`src/rtl/uart_pkg.sv`:
```
// uart_pkg: shared UART framing constants, default baud derivation and the
// transmitter sequencer state type. The PARITY state only exists when
// UART_FIFO_TX_PARITY_EN is defined.
package uart_pkg;

    localparam int UART_DATA_BITS       = 8;
    localparam int STOP_BITS            = 1;
    localparam int CLK_FREQ_HZ          = 50_000_000;
    localparam int BAUD_RATE            = 115_200;
    localparam int DEFAULT_CLKS_PER_BIT = CLK_FREQ_HZ / BAUD_RATE;

    typedef enum logic [2:0] {
        IDLE     = 3'd0,
        REQ      = 3'd1,
        WAIT_ACK = 3'd2,
        START    = 3'd3,
        DATA     = 3'd4,
`ifdef UART_FIFO_TX_PARITY_EN
        PARITY   = 3'd5,
`endif
        STOP     = 3'd6
    } tx_state_t;

endpackage

```
`src/rtl/uart_baud_tick.sv`:
```
// uart_baud_tick: bit-period timer. Pulses tick on the last clock of every
// bit period while run is high; the count is parked at zero while run is low
// so the first bit of a frame always gets its full length.
module uart_baud_tick
    import uart_pkg::*;
#(
    parameter int CLKS_PER_BIT = DEFAULT_CLKS_PER_BIT
) (
    input  logic clk,
    input  logic rst_n,
    input  logic run,
    output logic tick
);

    localparam int CNT_W = (CLKS_PER_BIT > 1) ? $clog2(CLKS_PER_BIT) : 1;
    localparam logic [CNT_W-1:0] LAST_COUNT = CNT_W'(CLKS_PER_BIT - 1);

    logic [CNT_W-1:0] count;

    assign tick = run && (count == LAST_COUNT);

    // Count clocks inside the current bit, restarting at every bit boundary
    always_ff @(posedge clk or negedge rst_n) begin
        if (!rst_n) begin
            count <= '0;
        end else if (!run || count == LAST_COUNT) begin
            count <= '0;
        end else begin
            count <= count + 1'b1;
        end
    end

endmodule

```
`src/rtl/uart_fifo_tx.sv`:
```
// uart_fifo_tx: pops one word from the upstream FIFO per request and sends
// its bytes least-significant first as back-to-back UART frames on txd.
// Frames are 8N1 by default, 8E1 when UART_FIFO_TX_PARITY_EN is defined.
module uart_fifo_tx
    import uart_pkg::*;
#(
    parameter int DATA_WIDTH   = 16,
    parameter int CLKS_PER_BIT = DEFAULT_CLKS_PER_BIT
) (
    input  logic                  clk,
    input  logic                  rst_n,
    input  logic                  fifoEmpty,
    output logic                  readReq,
    input  logic                  readAck,
    input  logic [DATA_WIDTH-1:0] fifoData,
    output logic                  txd,
    output logic                  busy
);

    localparam int BYTES_PER_WORD = DATA_WIDTH / 8;
    localparam int BYTE_IDX_W     = (BYTES_PER_WORD > 1) ? $clog2(BYTES_PER_WORD) : 1;
    localparam logic [BYTE_IDX_W-1:0] LAST_BYTE = BYTE_IDX_W'(BYTES_PER_WORD - 1);
    localparam logic [2:0] LAST_DATA_BIT = 3'(UART_DATA_BITS - 1);
    localparam logic [2:0] LAST_STOP_BIT = 3'(STOP_BITS - 1);

    tx_state_t             state;
    logic [DATA_WIDTH-1:0] shift_reg;
    logic [2:0]            bit_idx;
    logic [BYTE_IDX_W-1:0] byte_idx;
    logic [7:0]            cur_byte;
    logic                  run;
    logic                  tick;

    // The byte on the wire is always the low byte; later bytes are shifted down
    assign cur_byte = shift_reg[7:0];
    assign run      = (state != IDLE) && (state != REQ) && (state != WAIT_ACK);

    uart_baud_tick #(
        .CLKS_PER_BIT(CLKS_PER_BIT)
    ) u_baud_tick (
        .clk  (clk),
        .rst_n(rst_n),
        .run  (run),
        .tick (tick)
    );

    // Sequencer: one pop handshake per word, then start/data/(parity)/stop per byte
    always_ff @(posedge clk or negedge rst_n) begin
        if (!rst_n) begin
            state     <= IDLE;
            readReq   <= 1'b0;
            busy      <= 1'b0;
            txd       <= 1'b1;
            shift_reg <= '0;
            bit_idx   <= '0;
            byte_idx  <= '0;
        end else begin
            case (state)
                IDLE: begin
                    if (!fifoEmpty) begin
                        state   <= REQ;
                        readReq <= 1'b1;
                        busy    <= 1'b1;
                    end
                end
                REQ: begin
                    state   <= WAIT_ACK;
                    readReq <= 1'b0;
                end
                WAIT_ACK: begin
                    if (readAck) begin
                        shift_reg <= fifoData;
                        byte_idx  <= '0;
                        state     <= START;
                        txd       <= 1'b0;
                    end else begin
                        state <= IDLE;
                        busy  <= 1'b0;
                    end
                end
                START: begin
                    if (tick) begin
                        state   <= DATA;
                        bit_idx <= '0;
                        txd     <= cur_byte[0];
                    end
                end
                DATA: begin
                    if (tick) begin
                        if (bit_idx == LAST_DATA_BIT) begin
`ifdef UART_FIFO_TX_PARITY_EN
                            state <= PARITY;
                            txd   <= ^cur_byte;
`else
                            state   <= STOP;
                            bit_idx <= '0;
                            txd     <= 1'b1;
`endif
                        end else begin
                            bit_idx <= bit_idx + 3'd1;
                            txd     <= cur_byte[bit_idx + 3'd1];
                        end
                    end
                end
`ifdef UART_FIFO_TX_PARITY_EN
                PARITY: begin
                    if (tick) begin
                        state   <= STOP;
                        bit_idx <= '0;
                        txd     <= 1'b1;
                    end
                end
`endif
                STOP: begin
                    if (tick) begin
                        if (bit_idx != LAST_STOP_BIT) begin
                            bit_idx <= bit_idx + 3'd1;
                        end else if (byte_idx < LAST_BYTE) begin
                            byte_idx  <= byte_idx + 1'b1;
                            shift_reg <= shift_reg >> 8;
                            bit_idx   <= '0;
                            state     <= START;
                            txd       <= 1'b0;
                        end else begin
                            state <= IDLE;
                            busy  <= 1'b0;
                        end
                    end
                end
                default: begin
                    state   <= IDLE;
                    readReq <= 1'b0;
                    busy    <= 1'b0;
                    txd     <= 1'b1;
                end
            endcase
        end
    end

endmodule
```
`config.mk`:
```
export PLATFORM = ihp-sg13g2
export DESIGN_NAME = uart_fifo_tx
export DESIGN_NICKNAME = d
export VERILOG_FILES = /design/src/rtl/uart_pkg.sv /design/src/rtl/uart_baud_tick.sv /design/src/rtl/uart_fifo_tx.sv
export SDC_FILE = /design/constraint.sdc
export NUM_CORES = 1
export LEC_CHECK = 0
export ABC_AREA = 1
export BUFFER_PORTS_ARGS = -buffer_cell sg13g2_buf_1
export CAP_MARGIN = 20
export CORE_MARGIN = 20
export CORE_UTILIZATION = 30
export CTS_CLUSTER_DIAMETER = 60
export DETAILED_ROUTE_END_ITERATION = 8
export SKIP_CTS_REPAIR_TIMING = 1
export SYNTH_ARGS = -nofsm -noshare
export SYNTH_HDL_FRONTEND = slang
export SYNTH_SLANG_ARGS = --single-unit
```
`constraint.sdc`:
```
create_clock -name clk -period 1.2 [get_ports clk]
set_clock_uncertainty 0.15 [all_clocks]
set_input_delay 0.12 -clock clk [delete_from_list [all_inputs] [get_ports clk]]
set_output_delay 0.12 -clock clk [all_outputs]
set_load 0.01 [all_outputs]
```
`ihp-sg13g2_excerpts/config.mk`:
```
# Some lines of ihp-sg13g2/config.mk
# The design's config.mk overrides what is set with ?=.
export DONT_USE_CELLS += \
sg13g2_lgcp_1 \
sg13g2_sighold \
sg13g2_slgcp_1 \
sg13g2_dfrbp_2
export IO_PLACER_V ?= Metal2
export IO_PLACER_H ?= Metal3
export MIN_ROUTING_LAYER    ?= Metal2
export MAX_ROUTING_LAYER    ?= Metal5
```
`ihp-sg13g2_excerpts/tech.lef`:
```
# Some lines of ihp-sg13g2/lef/sg13g2_tech.lef
LAYER Metal2
  TYPE ROUTING ;
  DIRECTION VERTICAL ;
  PITCH 0.48 ;
  WIDTH 0.20 ;
END Metal2
LAYER Metal3
  TYPE ROUTING ;
  DIRECTION HORIZONTAL ;
  PITCH 0.42 ;
  WIDTH 0.20 ;
END Metal3
LAYER Metal4
  TYPE ROUTING ;
  DIRECTION VERTICAL ;
  PITCH 0.48 ;
  WIDTH 0.20 ;
END Metal4
LAYER Metal5
  TYPE ROUTING ;
  DIRECTION HORIZONTAL ;
  PITCH 0.42 ;
  WIDTH 0.20 ;
END Metal5
# Some lines of ihp-sg13g2/lef/sg13g2_stdcell.lef
SITE CoreSite
  CLASS CORE ;
  SIZE 0.48 BY 3.78 ;
END CoreSite
```
`ihp-sg13g2_excerpts/setRC.tcl`:
```
# Some lines of ihp-sg13g2/setRC.tcl
# Resistance in kohm and capacitance in pF, per um of wire. Final timing uses extracted values instead.
set_layer_rc -layer Metal2 -resistance 2.53519E-03 -capacitance 1.69121E-04
set_layer_rc -layer Metal3 -resistance 1.54329E-03 -capacitance 1.82832E-04
set_layer_rc -layer Metal4 -resistance 6.31424E-04 -capacitance 1.66454E-04
set_layer_rc -layer Metal5 -resistance 6.84051E-04 -capacitance 8.57431E-05
set_wire_rc -signal -resistance 2.07259E-03 -capacitance 1.73072E-04
set_wire_rc -clock -resistance 2.48603E-03 -capacitance 1.44812E-04
```
`ihp-sg13g2_excerpts/cells.lib`:
```
/* Excerpt of the cell library that the flow read, with its values unchanged. Cells: for some kinds
   of gate, the type with the most instances after synthesis of the first run. It also covers part
   of the worst setup path after synthesis of the first run. Some of that path's arcs have their
   delay table, with only the index points near the path's slews and loads. The other tables are
   samples, cut to their first index points. Other cells, attributes and tables are omitted. */
/* ihp-sg13g2/lib/sg13g2_stdcell_typ_1p20V_25C.lib */
library (sg13g2_stdcell_typ_1p20V_25C) {
  delay_model : table_lookup;
  capacitive_load_unit (1,pf);
  leakage_power_unit : "1pW";
  time_unit : "1ns";
  voltage_unit : "1V";
  input_threshold_pct_fall : 50;
  input_threshold_pct_rise : 50;
  nom_temperature : 25;
  nom_voltage : 1.2;
  output_threshold_pct_fall : 50;
  output_threshold_pct_rise : 50;
  slew_lower_threshold_pct_fall : 20;
  slew_lower_threshold_pct_rise : 20;
  slew_upper_threshold_pct_fall : 80;
  slew_upper_threshold_pct_rise : 80;
  operating_conditions (sg13g2_stdcell_typ_1p20V_25C) {
    process : 1;
    temperature : 25;
    voltage : 1.2;
  }
  power_lut_template (POWER_7x7ds1) {
    variable_1 : input_transition_time;
    variable_2 : total_output_net_capacitance;
  }
  lu_table_template (TIMING_DELAY_7x7ds1) {
    variable_1 : input_net_transition;
    variable_2 : total_output_net_capacitance;
  }
  power_lut_template (passive_POWER_7x1ds1) {
    variable_1 : input_transition_time;
  }
  cell (sg13g2_buf_4) {
    area : 14.5152;
    pin (X) {
      direction : "output";
      function : "A";
      timing () {
        related_pin : "A";
        timing_sense : positive_unate;
        timing_type : combinational;
        cell_rise (TIMING_DELAY_7x7ds1) {
          index_1 ("0.0186, 0.0966");
          index_2 ("0.001, 0.0936");
          values ( \
            "0.0708627, 0.146472", \
            "0.112562, 0.189354" \
          );
        }
      }
    }
    pin (A) {
      direction : "input";
      capacitance : 0.00370215;
      rise_capacitance : 0.0038592;
      fall_capacitance : 0.00354511;
    }
  }
  cell (sg13g2_dfrbpq_1) {
    area : 48.9888;
    cell_leakage_power : 510.516;
    pin (Q) {
      direction : "output";
      function : "IQ";
    }
    pin (CLK) {
      direction : "input";
      capacitance : 0.00276968;
      rise_capacitance : 0.00296935;
      fall_capacitance : 0.00253673;
      internal_power () {
        rise_power (passive_POWER_7x1ds1) {
          index_1 ("0.0186, 0.0966");
          values ( \
            "0.0110468, 0.0106605" \
          );
        }
      }
    }
    pin (D) {
      direction : "input";
      capacitance : 0.00141962;
      rise_capacitance : 0.00140953;
      fall_capacitance : 0.00142972;
    }
    pin (RESET_B) {
      direction : "input";
      capacitance : 0.00508666;
      rise_capacitance : 0.00509659;
      fall_capacitance : 0.00507838;
    }
    ff (IQ,IQN) {
      clear : "RESET_B'";
      clocked_on : "CLK";
      next_state : "D";
    }
  }
  cell (sg13g2_inv_1) {
    area : 5.4432;
    pin (Y) {
      direction : "output";
      function : "!(A)";
      timing () {
        related_pin : "A";
        timing_sense : negative_unate;
        timing_type : combinational;
        cell_fall (TIMING_DELAY_7x7ds1) {
          index_1 ("0.0966, 0.174");
          index_2 ("0.001, 0.0234");
          values ( \
            "0.0396842, 0.11785", \
            "0.0504068, 0.151895" \
          );
        }
      }
    }
    pin (A) {
      direction : "input";
      capacitance : 0.00286745;
      rise_capacitance : 0.0029192;
      fall_capacitance : 0.00281571;
    }
  }
  cell (sg13g2_nand2_1) {
    area : 7.2576;
    cell_leakage_power : 81.2456;
    pin (Y) {
      direction : "output";
      function : "!(A*B)";
      internal_power () {
        related_pin : "B";
        rise_power (POWER_7x7ds1) {
          index_1 ("0.0186, 0.0966");
          index_2 ("0.001, 0.0234");
          values ( \
            "0.00191815, 0.00206323", \
            "0.00176814, 0.00192937" \
          );
        }
      }
    }
    pin (A) {
      direction : "input";
      capacitance : 0.00288593;
      rise_capacitance : 0.00292764;
      fall_capacitance : 0.00284422;
    }
    pin (B) {
      direction : "input";
      capacitance : 0.00297812;
      rise_capacitance : 0.00309603;
      fall_capacitance : 0.0028602;
    }
  }
  cell (sg13g2_nand2_2) {
    area : 10.8864;
    pin (Y) {
      direction : "output";
      function : "!(A*B)";
      timing () {
        related_pin : "A";
        timing_sense : negative_unate;
        timing_type : combinational;
        cell_rise (TIMING_DELAY_7x7ds1) {
          index_1 ("0.0186, 0.0966");
          index_2 ("0.001, 0.0468");
          values ( \
            "0.0204448, 0.0866931", \
            "0.0389719, 0.129352" \
          );
        }
      }
    }
    pin (A) {
      direction : "input";
      capacitance : 0.00559162;
      rise_capacitance : 0.00568422;
      fall_capacitance : 0.00549903;
    }
    pin (B) {
      direction : "input";
      capacitance : 0.00571313;
      rise_capacitance : 0.00595231;
      fall_capacitance : 0.00547395;
    }
  }
  cell (sg13g2_nor2_2) {
    area : 10.8864;
    pin (Y) {
      direction : "output";
      function : "!(A+B)";
      timing () {
        related_pin : "A";
        timing_sense : negative_unate;
        timing_type : combinational;
        cell_rise (TIMING_DELAY_7x7ds1) {
          index_1 ("0.0186, 0.0966");
          index_2 ("0.0234, 0.039");
          values ( \
            "0.106203, 0.15156", \
            "0.136898, 0.183051" \
          );
        }
      }
    }
    pin (A) {
      direction : "input";
      capacitance : 0.00580332;
      rise_capacitance : 0.0057576;
      fall_capacitance : 0.00584904;
    }
    pin (B) {
      direction : "input";
      capacitance : 0.00560432;
      rise_capacitance : 0.00575112;
      fall_capacitance : 0.00545751;
    }
  }
  cell (sg13g2_o21ai_1) {
    area : 9.072;
    cell_leakage_power : 126.64;
    pin (Y) {
      direction : "output";
      function : "!((A1+A2)*B1)";
    }
    pin (A1) {
      direction : "input";
      capacitance : 0.00337155;
      rise_capacitance : 0.00346418;
      fall_capacitance : 0.00327892;
    }
    pin (A2) {
      direction : "input";
      capacitance : 0.0033406;
      rise_capacitance : 0.00352754;
      fall_capacitance : 0.00315366;
    }
    pin (B1) {
      direction : "input";
      capacitance : 0.00320963;
      rise_capacitance : 0.00329962;
      fall_capacitance : 0.00311964;
    }
  }
}
```
==> Use of the excerpt's cells after synthesis of the first run <==
{ "synth_cell_usage": {"columns": ["cell", "n", "total_area_um2"], "rows": [
  ["nand2_1", 62, 450.0],
  ["dfrbpq_1", 35, 1714.6],
  ["o21ai_1", 34, 308.4],
  ["inv_1", 21, 114.3],
  ["nand2_2", 6, 65.3],
  ["nor2_2", 3, 32.7],
  ["buf_4", 2, 29.0],
  ["other types (18)", 77, 725.6],
  ["all cells", 240, 3440.0]
]} }

==> Worst setup path after synthesis of the first run, arc by arc <==
Ideal clock, no wire load.
{ "synth_path_start": {"path_kind": "register -> register", "launch_clk_at_ns": 0.0000} }
{ "synth_path_arcs": {"columns": ["cell", "arc", "edges", "input_slew_ns", "load_pF", "arc_delay_ns"], "rows": [
  ["dfrbpq_1", "CLK -> Q", "rise -> rise", 0.0000, 0.0271, 0.2228],
  ["inv_1", "A -> Y", "rise -> fall", 0.1180, 0.0116, 0.0825],
  ["nor2_2", "A -> Y", "fall -> rise", 0.0594, 0.0334, 0.1515],
  ["nand2_2", "B -> Y", "rise -> fall", 0.1553, 0.0055, 0.0799],
  ["nand2_2", "A -> Y", "fall -> rise", 0.0443, 0.0122, 0.0448],
  ["inv_2", "A -> Y", "rise -> fall", 0.0479, 0.0055, 0.0300],
  ["nand2_2", "A -> Y", "fall -> rise", 0.0198, 0.0301, 0.0630],
  ["buf_4", "A -> X", "rise -> rise", 0.0761, 0.0293, 0.1249],
  ["nand2_1", "A -> Y", "rise -> fall", 0.0479, 0.0031, 0.0483],
  ["o21ai_1", "B1 -> Y", "fall -> rise", 0.0359, 0.0014, 0.0330]
]} }
{ "synth_path_end": {"arrival_time_ns": 0.8808, "t_required_ns": 0.9228, "setup_slack_ns": 0.0421} }

==> results of run 1 <==
==> through the flow <==
step / instances / cell area, µm²
after detailed placement: 301 / 3897
after global routing: 339 / 4465
after floorplan: 240 / 3440
after CTS: 315 / 4055
final: 339 / 4465
after global placement: 301 / 3897
==> routing by layer <==
layer / vias to the layer above / track usage, %
Metal1: 1005 / -
Metal2: 739 / 9.052
Metal3: 9 / 7.043
Metal4: 0 / 0
Metal5: - / 0
==> cell usage in the layout, fill, tap and decap left out <==
cell           count
nand2b_1           9
buf_1             64
buf_4              9
inv_1             23
o21ai_1           34
a21oi_2            2
buf_2              6
nand3_1           10
a21oi_1            5
inv_4              1
nor2b_2            1
dfrbpq_1          29
nand2_2           12
nor2_1            18
dfrbpq_2           6
inv_2              6
nor3_2             2
buf_8              5
nor2b_1            3
xor2_1             1
nor4_2             1
nor4_1             1
a22oi_1            3
a221oi_1           1
nand2_1           56
nor3_1             9
dlygate4sd3_1     15
and2_2             1
nor2_2             6
==> cells in the mapped netlist <==
library cell   n  area (µm²)
inv_4          1       10.89
nor4_2         1       21.77
nand2_1       62       450.0
nor2b_2        1       12.70
buf_1          1       7.258
nor3_2         1       16.33
and2_1         1       9.072
dfrbpq_1      35        1715
nor3_1        10       90.72
nor4_1         1       10.89
inv_2          3       21.77
a21oi_1        7       63.50
buf_8          2       47.17
nand2_2        6       65.32
nand3_1       10       90.72
a22oi_1        3       32.55
nand2b_1       9       81.65
a221oi_1       1       14.52
xor2_1         1       14.52
buf_4          2       29.03
nor2_1        21       152.4
o21ai_1       34       308.4
nor2_2         3       32.66
inv_1         21       114.3
nor2b_1        3       27.22
==> final timing paths <==
kind,slack (ns),cells after the start,to,start
min in group asynchronous,0.06,1,u_baud_tick.count[1]$_DFF_PN0_,rst_n
setup / recovery,-0.03,10,shift_reg[13]$_DFFE_PN0P_,u_baud_tick.count[6]$_DFF_PN0_
setup reg to reg,-0.03,10,shift_reg[13]$_DFFE_PN0P_,u_baud_tick.count[6]$_DFF_PN0_
hold reg to reg,0.14,2,shift_reg[12]$_DFFE_PN0P_,shift_reg[12]$_DFFE_PN0P_
hold / removal,-0.007,3,shift_reg[3]$_DFFE_PN0P_,fifoData[3]
max in group asynchronous,0.53,2,u_baud_tick.count[3]$_DFF_PN0_,rst_n
==> worst min-delay path, cell delays in order <==
cell and delay, ns:
buf_1 0.06, o21ai_1 0.10, o21ai_1 0.06
==> area by class of cell <==
cell class | instances | area share, %
Timing Repair Buffer | 90 | 19.75
Clock buffer | 9 | 2.926
Clock inverter | 5 | 0.6095
Inverter | 25 | 3.413
Multi-Input combinational cell | 175 | 34.66
Sequential cell | 35 | 38.64
==> power by group through the flow <==
| stage | Clock [µW] | Combinational, µW | Sequential [µW] |
|---|---|---|---|
| after global routing | 616 | 1350 | 2300 |
| final | 554 | 1210 | 2260 |
| after global placement | 0 | 1060 | 2270 |
| after floorplan | 0 | 757 | 2250 |
| after CTS | 573 | 1090 | 2250 |
| after detailed placement | 0 | 1080 | 2270 |
==> kinds of logic after synthesis <==
group / after synthesis / share of synthesized area, %
AO/OA/AOI/OAI: 45 / 12.18
XOR/XNOR: 1 / 0.4220
buffers and inverters: 30 / 6.699
flip-flops: 35 / 49.84
AND/OR/NAND/NOR: 129 / 30.86
==> metrics.yaml, run 1 <==
dpl.hpwl_um: 4641
cts_sinks: 35
globalplace.congestion: 0.4992
ios: 23
fin_util_pct: 41.06
report.final.slew_viol_count: 0
portBuffers: 22
die_y_um: 147.1
ys_warn_count: 1
coreArea_mm2: 0.01088
finalCriticalPeriod_ns: 1.233
hold_path_class: "in -> reg"
tns_ns: -0.3146
avgSynthCellArea_um2: 14.33
postRouteAntennaNets: 0
crit_family: "simple AND/OR/NAND/NOR gates"
worstSetupEndpointType: "flop"
fill_cells: 709
rsz0062_at_grt: "yes"
wl_metal3_um: 2717
multi_input_area_mm2: 0.001548
fanout_violations: 0
crit_type: "reg -> reg"
pre_cts_ws_ns: -0.05086
synth_cell_type_count: 25
synth.ff_latch_count: 35
p_sw_share_pct: 25.85
grt_max_degree: 9
p_leak_uw: 0.4196
fin_crit_sh_pct: 102.7
max_freq_ghz: 0.8111
wl_metal2_um: 3187
cts_buffers: 9
die-area_mm2: 0.02163
yosysSeqAreaShare_pct: 49.84
clk_path_buf_depth: 2
maxCapViolations: 0
dr.pass1.iters: 4
required_ns: 1.14
clkPwrFrac_pct: 13.8
antennaDiodeCount: 0
synth_nets: 260
num-nets-final: 356
drive_gt1_share_pct: 17.11
regArea_mm2: 0.001725
antenna_found_initial: 0
globalRouteOverflowTotal: 0
worst_slew_pin_slew_ns: 0.2693
status: "complete, but fails checks"
p_seq_share_pct: 56.3
power_switching_uw: 1040
cts.clk_slew.worst_paths_ns: 0.04
cp_max_fo: 8
hold_viol: 1
synthCells: 240
syn_area_mm2: 0.003440
num_tap_cells: 0
crit_path_top_delay_cell: "dfrbpq_2"
row_count: 27
power_uw: 4024
p_per_area_mw_per_mm2: 901.1
cp_common_cell: "nand2_2"
violations: "negative hold slack, negative setup slack"
clkLatencyLatePin_ns: 0.22
setup_viol: 19
internal_power_uw: 2983
grt_pass1_wl_um: 9763
wl_metal4_um: 43
drcViolationCount: 0
start_kind: "flop"
wl_um: 5948
highest_layer: "Metal4"
htree_levels: 3
hold_slack_ns: -0.006513
via_per_inst: 5.171
drt_iter0_drc: 69
pwr-share-comb_pct: 30.0
grt_pass1_vias: 1779
detail_route.wl_per_cell_um: 17.55
worstPathCellList: "inv_2, nand3_1, nor2b_2, nand2_2, nand2_2, nand2_2, inv_2, nand2_2, buf_8, o21ai_1"
track_usage_pct: 3.971
start_util_pct: 31.63
largest_register_ffs: 16
num_vias: 1753
cts_root_buf: "buf_4"
die_w_um: 147.1
max_slew_margin_pct: 89.26
ir_worst_vdd_v: 0.01579
worst-path-buf-inv: 3
cpPeakStageDelay_ns: 0.19
worstPathArrival_ns: 1.18
tritoncts: "done"
area_growth_pct: 29.80
fin_ws_ns: -0.03295
No activity file was read; power rests on OpenSTA's default activity.
==> inputs of run 2 (changes only) <==
--- a/config.mk
+++ b/config.mk
@@ -9,9 +9,11 @@
 export BUFFER_PORTS_ARGS = -buffer_cell sg13g2_buf_1
 export CAP_MARGIN = 20
 export CORE_MARGIN = 20
-export CORE_UTILIZATION = 30
+export CORE_UTILIZATION = 52
 export CTS_CLUSTER_DIAMETER = 60
 export DETAILED_ROUTE_END_ITERATION = 8
+export PLACE_DENSITY = 0.77
+export RECOVER_POWER = 100
 export SKIP_CTS_REPAIR_TIMING = 1
 export SYNTH_ARGS = -nofsm -noshare
 export SYNTH_HDL_FRONTEND = slang
==> run 2 against run 1 <==
Compared with the run above:
- the run ends with negative setup slack unresolved
- global-route usage up 2.1 points
- register-to-register slack about the same
- wire length up 2.1%
- clock power up 3%
- via count up 1.1%
- critical path type unchanged
- sequential power about the same
==> metrics.yaml, run 2 (same netlist as run 1, synthesis figures left out) <==
antennaDiodeCount: 0
antenna_found_initial: 0
tns_ns: -0.1133
report.final.slew_viol_count: 0
cp_common_cell: "nand2_2"
hold_path_class: "in -> reg"
crit_type: "reg -> reg"
violations: "negative setup slack"
maxCapViolations: 0
p_leak_uw: 0.1352
row_count: 20
r2r-start: "u_baud_tick.count[6]$_DFF_PN0_"
max_freq_ghz: 0.8137
crit_path_top_delay_cell: "dfrbpq_2"
num-nets-final: 345
whs_path_depth: 3
hold_slack_ns: 0.001906
dpl.hpwl_um: 4447
cp_max_fo: 7
finalCriticalPeriod_ns: 1.229
die_w_um: 121.3
setup_viol: 8
die_y_um: 121.3
dpl.cell_count: 291
cts_sinks: 35
fin_cells: 328
reg2reg_to: "shift_reg[11]$_DFFE_PN0P_"
cts_root_buf: "buf_4"
ios: 23
clkLatencyLatePin_ns: 0.22
p_per_area_mw_per_mm2: 926.3
coreArea_mm2: 0.006133
hold_viol: 0
metal4_usage_pct: 0
worstPathCellList: "inv_2, nand3_1, nor2b_2, nand2_2, nand2_2, nand2_2, inv_2, nand2_2, buf_8, buf_8, o21ai_1"
gr-usage-metal3_pct: 9.571
status: "complete, but fails checks"
pre_cts_ws_ns: -0.03989
grt_max_degree: 9
final_common_cell: "nand2_1"
tritoncts: "done"
num_tap_cells: 0
min_from: "fifoData[6]"
worst_slew_pin_slew_ns: 0.2204
globalRouteOverflowTotal: 0
num_vias: 1772
fin_ws_ns: -0.02890
metal2_usage_pct: 15.22
wl_um: 6074
track_usage_pct: 6.028
largest_register_ffs: 16
via_per_inst: 5.402
grt-busiest-layer: "Metal2"
area_growth_pct: 28.43
rsz0062_at_grt: "yes"
htree_levels: 3
postRouteAntennaNets: 0
drcViolationCount: 0
grt_pass1_wl_um: 9820
worstPathArrival_ns: 1.16
start_util_pct: 56.09
rr_worst_depth: 11
die-area_mm2: 0.01472
required_ns: 1.13
cts.clk_slew.worst_paths_ns: 0.04
dr.pass1.iters: 4
cpPeakStageDelay_ns: 0.19
globalplace.congestion: 0.4920
grt_pass1_vias: 1768
fanout_violations: 0
portBuffers: 22
power_uw: 4093
drt_iter0_drc: 115
start_kind: "flop"
worstSetupEndpointType: "flop"
drive_gt1_share_pct: 18.29
clk_path_buf_depth: 2
hold-path-endpoint: "shift_reg[6]$_DFFE_PN0P_"
detail_route.wl_per_cell_um: 18.52
reg2reg_slack_ns: -0.03
layout_common_cells: "nand2_1, buf_1, o21ai_1, dfrbpq_1, inv_1"
ir_worst_vdd_v: 0.006360
max_slew_margin_pct: 91.21
fin_crit_sh_pct: 102.4
cts_buffers: 9
-- run 2: area by class of cell --
class | instances | area (µm²)
timing repair buffer | 79 | 831.0
sequential | 35 | 1725
fill | 290 | 1715
multi-input combinational | 175 | 1557
inverter | 25 | 147.0
clock inverter | 5 | 27.22
clock buffer | 9 | 130.6
-- run 2: how the worst max path moves through the flow --
stage	start	endpoint	cells past startpoint
6_report	u_baud_tick.count[6]$_DFF_PN0_	shift_reg[11]$_DFFE_PN0P_	11
5_1_grt	state[2]$_DFFE_PN0P_	shift_reg[11]$_DFFE_PN0P_	10
4_1_cts	u_baud_tick.count[6]$_DFF_PN0_	shift_reg[11]$_DFFE_PN0P_	10
3_5_place_dp	u_baud_tick.count[6]$_DFF_PN0_	shift_reg[11]$_DFFE_PN0P_	10
3_3_place_gp	state[2]$_DFFE_PN0P_	state[0]$_DFFE_PN0P_	8
2_1_floorplan	state[1]$_DFFE_PN0P_	shift_reg[5]$_DFFE_PN0P_	9
-- run 2: where the power goes --
part | switching, µW | total, µW | internal (µW)
Sequential | 152 | 2280 | 2130
Clock | 282 | 570 | 287
Combinational | 641 | 1240 | 604
Total | 1070 | 4090 | 3020
-- run 2: metrics by stage --
step	util [%]	cell area, µm²
final	72.04	4418
after global routing	72.04	4418
after global placement	61.60	3778
after detailed placement	61.60	3778
after CTS	64.17	3935
after floorplan	-	3440
-- run 2: critical path, delay by kind of cell (launching register included) --
family,cells,cell delay [ns]
AOI/OAI and AO/OA,1,0.09
buffers and inverters,4,0.25
DFF,1,0.19
and+or+nand+nor,6,0.41
-- run 2: metal layers --
metal   routed length, µm  part of all wire [%]
Metal5                  0                     0
Metal2               3236                    53
Metal4                240                   4.0
Metal3               2597                    43
==> inputs of run 3 (changes only) <==
--- a/config.mk
+++ b/config.mk
@@ -14,6 +14,7 @@
 export DETAILED_ROUTE_END_ITERATION = 8
 export PLACE_DENSITY = 0.77
 export RECOVER_POWER = 100
+export SETUP_SLACK_MARGIN = 0.05
 export SKIP_CTS_REPAIR_TIMING = 1
 export SYNTH_ARGS = -nofsm -noshare
 export SYNTH_HDL_FRONTEND = slang
==> run 3 against run 2 <==
Compared with the run above:
- the run still ends with negative setup slack unresolved
- final area is 4.8% higher
- worst setup slack worse by 0.089 ns
- register-to-register slack worse by 0.09 ns
- count of clock-buffer cells in the layout stayed put
- utilization is 3.5 points higher
- wire length is 15% higher
- first-iteration DRC count is 23% higher
- via count is 10% higher
- non-clock buffer count is 26 higher
- clock power hardly changed
- global-route usage is 0.24 points higher
- final cell count is 7.9% higher
- critical endpoint is now state[2]$_DFFE_PN0P_
- largest power group unchanged
==> metrics.yaml, run 3 (same netlist as run 1, synthesis figures left out) <==
fill_cells: 269
largest_register_ffs: 16
drcViolationCount: 0
worst-path-buf-inv: 3
num-nets-final: 371
dr.pass1.iters: 4
cts.clk_slew.worst_paths_ns: 0.04
die_w_um: 121.3
detail_route.wl_per_cell_um: 19.69
cpPeakStageDelay_ns: 0.19
status: "complete, but fails checks"
hold_slack_ns: 0.01276
worstSetupEndpointType: "flop"
cts_root_buf: "buf_4"
report.final.slew_viol_count: 0
crit_family: "simple AND/OR/NAND/NOR gates"
hold_viol: 0
portBuffers: 22
drt_iter0_drc: 141
max_slew_margin_pct: 91.51
fin_util_pct: 75.50
layout_common_cells: "buf_1, nand2_1, o21ai_1, dfrbpq_1, inv_1"
postRouteAntennaNets: 0
cp_max_fo: 4
dpl.hpwl_um: 4635
cts_sinks: 35
crit_type: "reg -> reg"
row_count: 20
r2r-start: "u_baud_tick.count[6]$_DFF_PN0_"
maxCapViolations: 0
die_y_um: 121.3
fin_ws_ns: -0.1180
fin_crit_sh_pct: 109.8
die-area_mm2: 0.01472
coreArea_mm2: 0.006133
grt_pass1_vias: 1800
p_leak_uw: 0.1262
via_per_inst: 5.525
start_kind: "flop"
required_ns: 1.15
clkLatencyLatePin_ns: 0.22
startpoint: "u_baud_tick.count[6]$_DFF_PN0_"
grt_pass1_wl_um: 10200
worstPathCellList: "inv_2, nand3_1, nor2b_2, nand2_2, buf_1, a22oi_1, buf_1, nand3_1, nand2_1"
power_uw: 4168
ir_worst_vdd_v: 0.006208
antennaDiodeCount: 0
ios: 23
hold_path_class: "in -> reg"
antenna_found_initial: 0
grt_max_degree: 9
min_from: "fifoData[0]"
violations: "negative setup slack"
fanout_violations: 0
num_vias: 1956
p_per_area_mw_per_mm2: 900.2
start_util_pct: 56.09
crit_path_top_delay_cell: "dfrbpq_2"
worstPathArrival_ns: 1.27
wl_um: 6972
globalRouteOverflowTotal: 0
htree_levels: 3
worst_slew_pin_slew_ns: 0.2128
clk_path_buf_depth: 2
track_usage_pct: 6.270
num_tap_cells: 0
drive_gt1_share_pct: 17.23
area_growth_pct: 34.60
cts_buffers: 9
final_common_cell: "buf_1"
tritoncts: "done"
setup_viol: 22
globalplace.congestion: 0.5029
max_freq_ghz: 0.7587
finalCriticalPeriod_ns: 1.318
rsz0062_at_grt: "yes"
==> run 3: stage by stage <==
stage / cells / area, µm² / TNS, ns / setup slack (ns)
global placement: 310 / 3946 / 0 / 0.009141
CTS: 324 / 4104 / -0.5532 / -0.05189
detailed placement: 310 / 3946 / -0.1166 / -0.02171
finish: 354 / 4630 / -0.8196 / -0.1180
floorplan: 240 / 3449 / 0 / 0.05173
global route: 354 / 4630 / -2.950 / -0.1679
==> run 3: path summary, 6_finish.rpt <==
path / to / slack [ns] / cells past startpoint
setup reg to reg: state[2]$_DFFE_PN0P_ / -0.12 / 9
min in group asynchronous: shift_reg[1]$_DFFE_PN0P_ / 0.15 / 2
hold reg to reg: shift_reg[12]$_DFFE_PN0P_ / 0.14 / 2
max in group asynchronous: state[2]$_DFFE_PN0P_ / 0.45 / 3
hold / removal: shift_reg[0]$_DFFE_PN0P_ / 0.01 / 3
setup / recovery: state[2]$_DFFE_PN0P_ / -0.12 / 9
==> run 3: worst register-to-register path: stages (launching register included) <==
cell and delay [ns]:
dfrbpq_2 0.19, inv_2 0.03, nand3_1 0.12, nor2b_2 0.07, nand2_2 0.08, buf_1 0.08
a22oi_1 0.16, buf_1 0.14, nand3_1 0.12, nand2_1 0.07
==> run 3: cell type report <==
type	count	area, µm²	share of cell area, %
inverter	25	148.8	3.213
clock buffer	9	130.6	2.821
timing repair buffer	105	1032	22.30
clock inverter	5	27.22	0.5878
multi-input combinational	175	1568	33.86
sequential	35	1724	37.23
==> run 3: power breakdown <==
part           switching (µW)  internal, µW
sequential                135          2130
combinational             695           641
clock                     284           287
total                    1110          3050
==> run 3: per-layer routing <==
metal   wire length (µm)  track usage, %  vias to the layer above
Metal1                 -               -                     1030
Metal2              3839           16.37                      863
Metal3              2740           9.546                       61
Metal4               367               0                        2
Metal5                24               0                        -
